`src/rtl/cpu_hazard_pipe.sv`:
```
// Load-use hazard detector with Ex/Mem destination tracking and a saturating stall counter.
// Register 31 is hard-wired zero and never produces a hazard.
module cpu_hazard_pipe (
    input  logic       clk,
    input  logic       reset_n,
    input  logic [4:0] Rd_Id,
    input  logic       regWrite_Id,
    input  logic       memRead_Id,
    input  logic [4:0] Reg_Aa,
    input  logic [4:0] Reg_Ab,
    input  logic       useAa_Id,
    input  logic       useAb_Id,
    input  logic       flush,
    output logic [4:0] Rd_Ex,
    output logic [4:0] Rd_Mem,
    output logic       writeEn_Ex,
    output logic       writeEn_Mem,
    output logic       memRead_Ex,
    output logic       stall,
    output logic [7:0] stall_cnt
);

    localparam int unsigned REG_W = 5;
    localparam int unsigned CNT_W = 8;
    localparam logic [REG_W-1:0] ZERO_REG = REG_W'(31);
    localparam logic [CNT_W-1:0] CNT_MAX  = CNT_W'(255);

    logic [REG_W-1:0] rd_ex_q,  rd_ex_d;
    logic [REG_W-1:0] rd_mem_q, rd_mem_d;
    logic             we_ex_q,  we_ex_d;
    logic             mr_ex_q,  mr_ex_d;
    logic             we_mem_q, we_mem_d;
    logic [CNT_W-1:0] cnt_q,    cnt_d;

    logic             id_dst_real;
    logic             ex_load_real;
    logic             src_hit;
    logic             stall_c;

    // Hazard: a real load sits in Ex and decode reads its destination; flush wins.
    always_comb begin
        ex_load_real = mr_ex_q & we_ex_q & (rd_ex_q != ZERO_REG);
        src_hit      = (useAa_Id & (Reg_Aa == rd_ex_q)) | (useAb_Id & (Reg_Ab == rd_ex_q));
        stall_c      = ~flush & ex_load_real & src_hit;
    end

    // Next-state for both pipeline slots and the stall counter.
    always_comb begin
        id_dst_real = (Rd_Id != ZERO_REG);
        rd_ex_d     = ZERO_REG;
        we_ex_d     = 1'b0;
        mr_ex_d     = 1'b0;
        rd_mem_d    = rd_ex_q;
        we_mem_d    = we_ex_q;
        cnt_d       = cnt_q;

        if (!(flush || stall_c)) begin
            rd_ex_d = Rd_Id;
            we_ex_d = regWrite_Id & id_dst_real;
            mr_ex_d = memRead_Id  & id_dst_real;
        end

        if (stall_c && (cnt_q != CNT_MAX)) begin
            cnt_d = cnt_q + CNT_W'(1);
        end
    end

    always_ff @(posedge clk or negedge reset_n) begin
        if (!reset_n) begin
            rd_ex_q  <= ZERO_REG;
            we_ex_q  <= 1'b0;
            mr_ex_q  <= 1'b0;
            rd_mem_q <= ZERO_REG;
            we_mem_q <= 1'b0;
            cnt_q    <= '0;
        end else begin
            rd_ex_q  <= rd_ex_d;
            we_ex_q  <= we_ex_d;
            mr_ex_q  <= mr_ex_d;
            rd_mem_q <= rd_mem_d;
            we_mem_q <= we_mem_d;
            cnt_q    <= cnt_d;
        end
    end

    assign Rd_Ex       = rd_ex_q;
    assign writeEn_Ex  = we_ex_q;
    assign memRead_Ex  = mr_ex_q;
    assign Rd_Mem      = rd_mem_q;
    assign writeEn_Mem = we_mem_q;
    assign stall       = stall_c;
    assign stall_cnt   = cnt_q;

endmodule

```
`config.mk`:
```
export PLATFORM = ihp-sg13g2
export DESIGN_NAME = cpu_hazard_pipe
export DESIGN_NICKNAME = d
export VERILOG_FILES = /design/src/rtl/cpu_hazard_pipe.sv
export SDC_FILE = /design/constraint.sdc
export NUM_CORES = 1
export LEC_CHECK = 0
export ABC_AREA = 1
export ABC_CLOCK_PERIOD_IN_PS = 1390
export BUFFER_PORTS_ARGS = -buffer_cell sg13g2_buf_2
export CORE_AREA = 22 22 85 88
export DETAILED_ROUTE_END_ITERATION = 12
export DIE_AREA = 0 0 107 110
export GPL_TIMING_DRIVEN = 0
export PLACE_DENSITY = 0.84
export SLEW_MARGIN = 10
export SYNTH_ARGS = -nofsm -noshare
export SYNTH_HDL_FRONTEND = slang
export SYNTH_SLANG_ARGS = --single-unit
```
`constraint.sdc`:
```
create_clock -name clk -period 1.39 [get_ports clk]
set_input_delay 0.278 -clock clk [delete_from_list [all_inputs] [get_ports clk]]
set_output_delay 0.278 -clock clk [all_outputs]
set_load 0.01 [all_outputs]
```
# [After elaboration in Yosys (flattened, before gate mapping)]
# Cells that the tools add are included.
[word_totals] register_bits=21 out_inout_bits=22 word_cells=27 input_bits=22
[op_classes] reduce_logical=2 n_bitwise=10 n_addsub=1 n_eq_ne=5 muxes=3
[ops] cell="$eq A5 B5 Y1" n=2
[ops] cell="$ne A5 B5 Y1 const B" n=2
[ops] cell="$add A8 B1 Y8 const B" n=1
[ops] cell="$and A1 B1 Y1" n=8
[ops] cell="$ne A8 B8 Y1 const B" n=1
[ops] cell="$mux W5" n=1
[ops] cell="$mux W1" n=2
[ops] cell="$logic_and A1 B1 Y1" n=1
[ops] cell="$logic_or A1 B1 Y1" n=1
[ops] cell="$not A1 Y1" n=1
[ops] cell="$or A1 B1 Y1" n=1

# [Logic depth before layout (Yosys ltp)]
# Gate-level depths: netlist of the first run.
[logic_depth] word_depth=6 ltp_mapped=9 ltp_nobuf=9

# [Worst setup path after synthesis of the first run]
# No wires, ideal clock.
[synth_path] path_type="reg-to-reg" start="reg cnt_q[0] (netlist: stall_cnt[0])" end="reg cnt_q[0] (netlist: stall_cnt[0])" setup_time_ns=0.119 n_path_buf=1 arrival_time_ns=0.956 path_slack_ns=0.315 period_less_slack_ns=1.075 path_stages_with_launch=10 required_ns=1.271 path_cell_list="dfrbpq_1 > nand3_1 > nor2b_2 > nand2_2 > nor2b_2 > nand3_1 > buf_4 > nand3_1 > nand2_1 > nand2_1"
[synth_between] elab_chain_len=2 word_cells_on_any_way=3 classes_between="add/sub (1); eq/ne (1); reduce/logical (1)"
[synth_lines] element="from (decl)" line="33" source="logic [CNT_W-1:0] cnt_q, cnt_d;"
[synth_lines] element="from (signal assigned)" line="82" source="cnt_q <= cnt_d;"
[synth_lines] element="parallel branches: the longest is 2 deep, another holds $add A8 B1 Y8"
# Several ways; the timed one is not identified.
# A chain may end at the register's enable or synchronous reset.

# [Final worst setup path of the first run]
[layout_path] start="reg rd_ex_q[1] (netlist: Rd_Ex[1])" end="out stall"
[layout_between] elab_chain_len=4 word_cells_on_any_way=9 classes_between="eq/ne (3); bitwise (6)"
[layout_lines] element="from (decl)" line="28" source="logic [REG_W-1:0] rd_ex_q, rd_ex_d;"
[layout_lines] element="from (signal assigned)" line="77" source="rd_ex_q <= rd_ex_d;"
[layout_lines] element="$ne A5 B5 Y1 / $eq A5 B5 Y1 (equally long branches)" line="42, 43"
[layout_lines] element="$and A1 B1 Y1 (on tied branches)" line="42, 43"
[layout_lines] element="$and A1 B1 Y1 / $or A1 B1 Y1 (equally long branches)" line="44, 43"
[layout_lines] element="$and A1 B1 Y1 (*)" line="44" source="stall_c = ~flush & ex_load_real & src_hit;"
[layout_lines] element="to (decl)" line="19" source="output logic stall,"
# Mark *: on every way between the ends. The rest lies on a longest branch, timed or not.

==> results.json, run 1 <==
{
  "status": "finished clean",
  "cts_buffer_depth": 2,
  "yosys.area.top_type_share_pct": 55.4,
  "ctsRootBufferMaster": "buf_2",
  "htree_levels": 2,
  "min_path_cells": 2,
  "power.share.clock_pct": 18.7,
  "rows": 17,
  "die_h_um": 110,
  "synth_nets": 142,
  "initial_core_util_pct": 46.0,
  "hold_end": "Rd_Ex[2]",
  "synth_cell_types": 17,
  "pwr-share-comb_pct": 7.8,
  "io_buffers": 43,
  "post-route-period-util_pct": 91.6,
  "clk_latency_ps": 200,
  "drc_errors": 0,
  "dpl.hpwl_um": 3430,
  "crit_fanout": 4,
  "worst_pin_slew_ps": 270,
  "drv_slew": 0,
  "num_io_pins": 44,
  "synth_area_mm2": 0.00186,
  "skew_ps": 6.19,
  "swShare_pct": 16.7,
  "worstReg2RegEnd": "stall_cnt[2]",
  "relSlewSlack_pct": 89.2,
  "ys_warn_count": 1,
  "synth_top_area_cell": "dfrbpq_1",
  "routedWlPerCell_um": 23.5,
  "ys_ff_latch": 21,
  "dpl.cell_count": 167,
  "min_period_ps": 1270,
  "grt_pass1_vias": 919,
  "synth_ff_type": "dfrbpq_1",
  "n_antenna_cell": 0,
  "finalHoldViolCount": 0,
  "viasPerCell": 5.08,
  "p_seq_share_pct": 73.5,
  "hold_class": "input port to flop",
  "grt_max_degree": 9,
  "cts_made_buffers": 5,
  "power_mw": 1.14,
  "cts.sinks": 21,
  "wl_metal4_um": 158,
  "routed_wl_um": 4230,
  "grt_pass1_wl_um": 6410,
  "powerDensity_mw_per_mm2": 480,
  "grt_antenna_before_repair": 0,
  "min_from": "Rd_Id[2]",
  "fin_cells": 180,
  "startpoint_type": "flop",
  "crit_required_ps": 1110,
  "synth_common_cells": "nand2_1 (29), dfrbpq_1 (21), inv_1 (18)",
  "die-width_um": 107,
  "die_area_mm2": 0.0118,
  "wl_metal2_um": 2590,
  "fin_nets": 201,
  "switchingPower_mw": 0.191,
  "p_leak_nw": 113,
  "well_tap_count": 0,
  "coreArea_mm2": 0.00404,
  "worstSetupPathType": "flop to output pin",
  "netlist_top_cells_area": "dfrbpq_1 (55%), nand2_1 (11%), nand3_1 (6.8%), nor2_1 (5.5%), xnor2_1 (5.5%)",
  "synth_cells": 120,
  "rsz0062_at_grt": "no",
  "yosysSeqAreaShare_pct": 55.4,
  "r2r-start": "stall_cnt[0]",
  "finalSetupViolCount": 0,
  "p_int_mw": 0.949,
  "clkTransAtPathRegs_ps": 60,
  "hold_buffers": 0,
  "fmax_mhz": 786,
  "drive_above_1_share_pct": 30.6,
  "wl_metal3_um": 1480,
  "vdd.ir_drop.worst_mv": 2.51,
  "syn_to_final_growth_pct": 27.9,
  "whs_ps": 195,
  "worstPathArrival_ps": 990,
  "via_count": 915,
  "maxCapViolations": 0,
  "gp_congestion": 0.513,
  "cts_tree": "done",
  "dr.pass1.iters": 4,
  "r2r_cells": 9,
  "syn_area_per_cell_um2": 15.5,
  "drv_fanout": 0,
  "yosysMostFrequentCell": "nand2_1",
  "worst-r2r-setup-slack_ps": 130,
  "grt_use_total_pct": 5.29,
  "cp-end-kind": "output pin",
  "overflow": 0,
  "ant_nets": 0,
  "drt_iter0_drc": 56,
  "fin_setup_tns_ps": 0
}
metal layers:
layer   track usage (%)  share of wire, %  vias up
Metal5                0                 0        -
Metal4                0               3.7        0
Metal3             6.82                35       22
Metal2             15.3                61      387
Metal1                -                 -      506
worst max-delay path by stage:
stage | from | end | slack [ps] | cells past startpoint
2_1_floorplan | stall_cnt[0] | stall_cnt[0] | 310 | 9
3_3_place_gp | Reg_Aa[1] | stall | 150 | 8
3_5_place_dp | Reg_Aa[1] | stall | 90 | 8
4_1_cts | Rd_Ex[1] | stall | 60 | 7
5_1_grt | stall_cnt[0] | stall_cnt[3] | 0.8 | 9
6_report | Rd_Ex[1] | stall | 120 | 7
flip-flops by register name (all words and copies together) (netlist names):
register and flops:
writeEn_Ex 1, Rd_Mem 5, memRead_Ex 1, stall_cnt 8, writeEn_Mem 1, Rd_Ex 5
critical path, cell delays in order (launching register included):
cell	delay, ps
dfrbpq_2	210
inv_1	40
nand2_1	50
nand2_1	60
nor2_1	70
nand3_1	140
a21oi_2	120
buf_2	110
cells in the final DEF (no fill, tap or decap):
| cell type | synthesis | layout |
|---|---|---|
| a21oi_1 | 1 | 1 |
| a21oi_2 | 1 | 1 |
| and3_1 | 1 | 1 |
| buf_1 | 0 | 9 |
| buf_2 | 0 | 48 |
| buf_4 | 1 | 1 |
| dfrbpq_1 | 21 | 20 |
| dfrbpq_2 | 0 | 1 |
| inv_1 | 18 | 21 |
| nand2_1 | 29 | 29 |
| nand2_2 | 1 | 1 |
| nand3_1 | 14 | 14 |
| nor2_1 | 14 | 14 |
| nor2b_1 | 1 | 1 |
| nor2b_2 | 2 | 2 |
| nor3_1 | 4 | 4 |
| o21ai_1 | 2 | 2 |
| or2_2 | 1 | 1 |
| xnor2_1 | 7 | 7 |
| xor2_1 | 2 | 2 |
timing repair:
action                     4_1_cts  5_1_grt
setup endpoints to repair        1        1
gates resized for setup          0        1
setup buffers                    1        4
pin swaps                        1        2
through the flow:
stage	setup WS, ps	area, um2	utilization, %
4_1_cts	56.0	2350	58.1
2_1_floorplan	315	1860	-
3_5_place_dp	90.7	2280	56.4
5_1_grt	0.842	2380	58.8
3_3_place_gp	152	2250	55.6
6_report	117	2380	58.8
power by group through the flow:
stage / clock network (mW) / registers (mW) / logic (mW)
after floorplan: 0 / 0.851 / 0.0319
after global placement: 0 / 0.850 / 0.0807
after detailed placement: 0 / 0.852 / 0.0870
after CTS: 0.219 / 0.837 / 0.0873
after global routing: 0.245 / 0.837 / 0.0985
final: 0.214 / 0.838 / 0.0886
logic make-up after synthesis:
family / count (synthesis) / share of synthesized area, %
compound gates: 4 / 2.25
xor+xnor: 9 / 7.03
buf+inv: 19 / 6.05
flops: 21 / 55.4
simple gates: 67 / 29.3
cell type report:
class | instances | area (um2)
plain buffers | 1 | 14.5
flip-flops and latches | 21 | 1030
inverters | 18 | 98.0
repair buffers | 52 | 455
clock inverters | 3 | 16.3
clock buffers | 5 | 45.4
multi-input cells | 80 | 717
fillers | 232 | 1660
(Power assumes the default switching activity.)
==> run 2: changes to the inputs <==
Settings changed: ABC_AREA 1 to default, PLACE_DENSITY 0.84 to 0.81.
==> run 2 against run 1 <==
Against the previous run: non-clock buffer count grew 6; first-iteration DRC count shrank 45%; combinational power grew 11%; the flow now finishes with violations (negative setup slack); die area is the same; routed wire length shrank 12%; worst setup slack lost 120 ps; synthesized cell count shrank 26%; clock skew shrank 4.0 ps; sequential share of layout area grew 0.85 points.
==> results.json, run 2 <==
{
  "yosysMostFrequentCell": "dfrbpq_1",
  "synth_xor_area_share_pct": 13.3,
  "cp-end-kind": "output pin",
  "min_from": "Rd_Id[0]",
  "io_buffers": 43,
  "r2r-start": "Rd_Ex[0]",
  "post-route-period-util_pct": 100,
  "hold_class": "input port to flop",
  "cp-startpoint": "Rd_Ex[0]",
  "cp_top_family": "buffers and inverters",
  "coreArea_mm2": 0.00404,
  "crit_chain": "xnor2_1, nor4_2, a22oi_1, buf_4, buf_8, nor2_2, buf_2",
  "p_leak_nw": 119,
  "synth_top_area_cell": "dfrbpq_1",
  "fill_cells": 213,
  "routedWlPerCell_um": 23.9,
  "drc_errors": 0,
  "netlist_top_cells_area": "dfrbpq_1 (59%), xnor2_1 (9.1%), nor2_1 (5.0%), xor2_1 (4.2%), inv_1 (3.7%)",
  "finalHoldViolCount": 0,
  "critPathSlowestCell": "dfrbpq_2",
  "synth_area_mm2": 0.00175,
  "setup_slack_ps": -3.64,
  "routed_wl_um": 3700,
  "skew_ps": 2.23,
  "largest_reg_flops": 8,
  "drv_slew": 0,
  "grt_pass1_vias": 818,
  "via_count": 784,
  "powerDensity_mw_per_mm2": 487,
  "finalSetupViolCount": 1,
  "worstPathArrival_ps": 1120,
  "ant_nets": 0,
  "grt_antenna_before_repair": 0,
  "synth_ff_type": "dfrbpq_1",
  "synth_cell_types": 22,
  "die_h_um": 110,
  "vdd.ir_drop.worst_mv": 4.60,
  "mostFrequentLayoutCell": "buf_2",
  "yosys.area.top_type_share_pct": 58.9,
  "initial_core_util_pct": 43.2,
  "num_io_pins": 44,
  "ys_warn_count": 1,
  "syn_area_per_cell_um2": 19.6,
  "well_tap_count": 0,
  "finish.utilization_pct": 58.1,
  "die-width_um": 107,
  "maxCapViolations": 0,
  "overflow": 0,
  "die_area_mm2": 0.0118,
  "violations": "negative setup slack",
  "whs_ps": 199,
  "cts_made_buffers": 5,
  "dr.pass1.iters": 4,
  "syn_to_final_growth_pct": 34.4,
  "clkTransAtPathRegs_ps": 60,
  "synth_cells": 89,
  "drv_fanout": 0,
  "startpoint_type": "flop",
  "gp_congestion": 0.523,
  "grt_max_degree": 9,
  "ys_ff_latch": 21,
  "min_period_ps": 1390,
  "rows": 17,
  "crit_required_ps": 1110,
  "synth_comb_area_leader": "simple AND/OR/NAND/NOR gates",
  "viasPerCell": 5.06,
  "relSlewSlack_pct": 84.8,
  "drt_iter0_drc": 31,
  "synthMuxAreaShare_pct": 1.04,
  "synth_nets": 111,
  "worstSetupPathType": "flop to output pin",
  "ctsRootBufferMaster": "buf_2",
  "worst_pin_slew_ps": 381,
  "htree_levels": 2,
  "n_antenna_cell": 0,
  "yosysSeqAreaShare_pct": 58.9,
  "mostFrequentLayoutCells": "buf_2 (48), dfrbpq_1 (16), inv_1 (15), buf_1 (14)",
  "status": "complete, but fails checks",
  "grt_use_total_pct": 4.47,
  "grt_pass1_wl_um": 5490,
  "synth_compound_area_share_pct": 3.42,
  "dpl.hpwl_um": 2880,
  "fmax_mhz": 718,
  "cpPeakStageDelay_ps": 210,
  "clk_latency_ps": 190,
  "fin_nets": 176,
  "drive_above_1_share_pct": 38.7,
  "cts_buffer_depth": 2,
  "synth_common_cells": "dfrbpq_1 (21), inv_1 (12), nor2_1 (12)",
  "crit_fanout": 4,
  "rsz0062_at_grt": "yes",
  "cts.sinks": 21,
  "synthSimpleGateAreaFrac_pct": 18.8,
  "crit_buf_inv": 3,
  "cts_tree": "done"
}
run 2: per-layer routing:
layer   vias up  wire length, um  part of all wire (%)  GRT usage [%]
Metal1      439                -                     -              -
Metal2      337             2100                    57           11.5
Metal5        -                0                     0              0
Metal3        8             1560                    42           6.88
Metal4        0               37                   1.0              0
run 2: per-stage QoR:
stage | power (mW) | setup WS [ps] | cell area [um2] | setup TNS, ps | cells
2_1_floorplan | 0.890 | 295 | 1750 | 0 | 89
3_3_place_gp | 0.939 | 107 | 2140 | 0 | 132
3_5_place_dp | 0.944 | -34.8 | 2170 | -193 | 136
4_1_cts | 1.15 | 2.66 | 2300 | 0 | 150
5_1_grt | 1.18 | -101 | 2350 | -400 | 155
6_report | 1.14 | -3.64 | 2350 | -3.64 | 155
run 2: timing repair:
action | in CTS | in global routing
setup buffers | 6 | 5
pin swaps | 1 | 6
hold buffers | 0 | 0
endpoints found under the hold margin | 0 | 0
endpoints found under the setup margin | 1 | 1
gates resized for setup | 8 | 2
run 2: final timing paths:
| check | cells past startpoint | slack (ps) | end |
|---|---|---|---|
| worst min register to register | 0 | 230 | writeEn_Mem |
| worst min-delay path | 2 | 200 | Rd_Ex[0] |
| max in group asynchronous | 3 | 620 | Rd_Mem[1] |
| min in group asynchronous | 2 | 460 | stall_cnt[5] |
| worst max-delay path | 7 | -4 | stall |
| worst max register to register | 8 | 60 | Rd_Ex[3] |
run 2: final cells by class:
class / instances / area, um2 / area share [%]
multi-input combinational: 55 / 653 / 27.8
sequential: 21 / 1040 / 44.2
clock buffer: 5 / 45.4 / 1.93
inverter: 12 / 65.3 / 2.78
buffer: 1 / 14.5 / 0.618
timing repair buffer: 58 / 515 / 21.9
clock inverter: 3 / 16.3 / 0.696
run 2: worst reg2reg max path, stage by stage (launching register included):
cell	delay [ps]
dfrbpq_2	210
xnor2_1	120
nor4_2	160
a22oi_1	90
buf_4	100
buf_8	70
buf_1	100
o21ai_1	270
nor2_1	90
run 2: cells by family after synthesis:
kind of cell,count (synthesis)
buffers and inverters,13
AOI/OAI and AO/OA,5
and+or+nand+nor,33
DFF,21
xor gates and xnor gates,16
muxes,1
run 2: power by group:
| part | total [mW] | switching, mW | internal [mW] |
|---|---|---|---|
| clock network | 0.202 | 0.123 | 0.0782 |
| logic | 0.0983 | 0.0466 | 0.0517 |
| registers | 0.844 | 0.00940 | 0.834 |
| total | 1.14 | 0.179 | 0.964 |
==> run 3: changes to the inputs <==
Settings changed: CTS_BUF_LIST from default to sg13g2_buf_8.
==> run 3 against run 2 <==
Against the previous run: the flow now finishes without violations; register-to-register slack better by 50 ps; die area unchanged; final cell count down 2.6%; largest power group unchanged; routed wire length down 1.8%; via count up 0.64%; non-clock buffer count down 4; combinational power down 3.6%; highest routed layer unchanged; maximum frequency up 4.7%; critical endpoint unchanged; critical path depth up 1.
==> results.json, run 3 (synthesized netlist as in run 2, its figures left out) <==
{
  "crit_path_end": "stall",
  "fin_nets": 172,
  "crit_required_ps": 1110,
  "finalHoldViolCount": 0,
  "switchingPower_mw": 0.204,
  "fmax_mhz": 751,
  "hold_buffers": 0,
  "htree_levels": 2,
  "ant_nets": 0,
  "design_area_mm2": 0.00238,
  "grt_antenna_before_repair": 0,
  "cts_buffer_depth": 2,
  "multiInputGateArea_um2": 642,
  "vdd.ir_drop.worst_mv": 9.86,
  "dpl.hpwl_um": 2880,
  "post-route-period-util_pct": 95.8,
  "worstReg2RegEnd": "stall_cnt[3]",
  "fill_cells": 201,
  "p_seq_share_pct": 62.3,
  "p_leak_nw": 121,
  "drv_slew": 0,
  "dpl.cell_count": 136,
  "power.share.clock_pct": 30.8,
  "io_buffers": 43,
  "gp_congestion": 0.523,
  "drt_iter0_drc": 21,
  "syn_to_final_growth_pct": 36.1,
  "worstPathArrival_ps": 1050,
  "placed_cell_area_mm2": 0.00217,
  "mostFrequentLayoutCells": "buf_2 (43), dfrbpq_1 (17), inv_1 (15), xnor2_1 (11), nor2_1 (11)",
  "drive_above_1_share_pct": 38.4,
  "well_tap_count": 0,
  "hold_class": "flop to flop",
  "clk_latency_ps": 140,
  "finish.utilization_pct": 58.9,
  "coreArea_mm2": 0.00404,
  "fin_setup_tns_ps": 0,
  "cts.sinks": 21,
  "fin_cells": 151,
  "clkTransAtPathRegs_ps": 30,
  "grt_max_degree": 9,
  "cp-end-kind": "output pin",
  "power_mw": 1.37,
  "mostFrequentLayoutCell": "buf_2",
  "cp-startpoint": "Reg_Aa[0]",
  "startpoint_type": "input port",
  "regArea_mm2": 0.00104,
  "crit_fanout": 8,
  "cts_tree": "done",
  "ctsRootBufferMaster": "buf_8",
  "drv_fanout": 0,
  "relSlewSlack_pct": 84.5,
  "grt_use_total_pct": 4.31,
  "viasPerCell": 5.23,
  "routed_wl_um": 3640,
  "dr.pass1.iters": 4,
  "drc_errors": 0,
  "n_antenna_cell": 0,
  "finalSetupViolCount": 0,
  "maxCapViolations": 0,
  "cts_made_buffers": 5,
  "rows": 17,
  "routedWlPerCell_um": 24.1,
  "p_int_mw": 1.16,
  "min_period_ps": 1330,
  "largest_reg_flops": 8,
  "powerDensity_mw_per_mm2": 574,
  "worst-r2r-setup-slack_ps": 110,
  "swShare_pct": 14.9,
  "num_io_pins": 44,
  "skew_ps": 1.27,
  "die_h_um": 110,
  "via_count": 789,
  "worstSetupPathType": "input port to output pin",
  "r2r_cells": 7,
  "overflow": 0,
  "pwr-share-comb_pct": 6.9,
  "r2r-start": "Rd_Ex[0]",
  "worst_pin_slew_ps": 387,
  "grt_pass1_vias": 769,
  "initial_core_util_pct": 43.2,
  "die_area_mm2": 0.0118,
  "die-width_um": 107,
  "grt_pass1_wl_um": 5250,
  "status": "finished clean"
}
==> run 3: cell type report <==
| type | instances | share of cell area (%) |
|---|---|---|
| clock buffers | 5 | 4.96 |
| inverters | 12 | 2.75 |
| flip-flops and latches | 21 | 43.6 |
| plain buffers | 1 | 0.610 |
| clock inverters | 3 | 0.686 |
| repair buffers | 54 | 20.4 |
| multi-input cells | 55 | 27.0 |
==> run 3: power by group through the flow <==
stage	logic (mW)	registers (mW)	clock network, mW
floorplan	0.0349	0.855	0
global placement	0.0835	0.855	0
detailed placement	0.0885	0.856	0
CTS	0.0896	0.850	0.427
global route	0.104	0.853	0.447
finish	0.0948	0.851	0.420
==> run 3: routing by layer <==
metal | GRT usage, % | routed length [um]
Metal5 | 0 | 0
Metal4 | 0 | 30
Metal3 | 6.66 | 1610
Metal2 | 11.1 | 2000
==> run 3: how the worst min path moves through the flow <==
stage          cells after the start       start  slack (ps)          end
2_1_floorplan                      0  writeEn_Ex         230  writeEn_Mem
3_3_place_gp                       0  writeEn_Ex         210  writeEn_Mem
3_5_place_dp                       0  writeEn_Ex         210  writeEn_Mem
4_1_cts                            0  writeEn_Ex         220  writeEn_Mem
5_1_grt                            0  writeEn_Ex         230  writeEn_Mem
6_report                           0  writeEn_Ex         220  writeEn_Mem
==> run 3: worst max-delay path: stages <==
cell     delay [ps]
buf_2            60
xnor2_1          90
nor4_1          170
a22oi_1         100
buf_4           100
buf_8            80
nor2_2           70
buf_2           100
==> run 3: through the flow <==
| stage | hold WS (ps) | setup slack, ps |
|---|---|---|
| 2_1_floorplan | 227 | 295 |
| 5_1_grt | 231 | -4.84 |
| 3_5_place_dp | 214 | -34.8 |
| 4_1_cts | 221 | 5.07 |
| 6_report | 218 | 58.5 |
| 3_3_place_gp | 206 | 107 |
==> run 3: what timing repair did <==
action / 4_1_cts / 5_1_grt
endpoints found under the setup margin: 1 / 6
setup buffers: 0 / 7
pin swaps: 0 / 6
resized for setup: 4 / 4
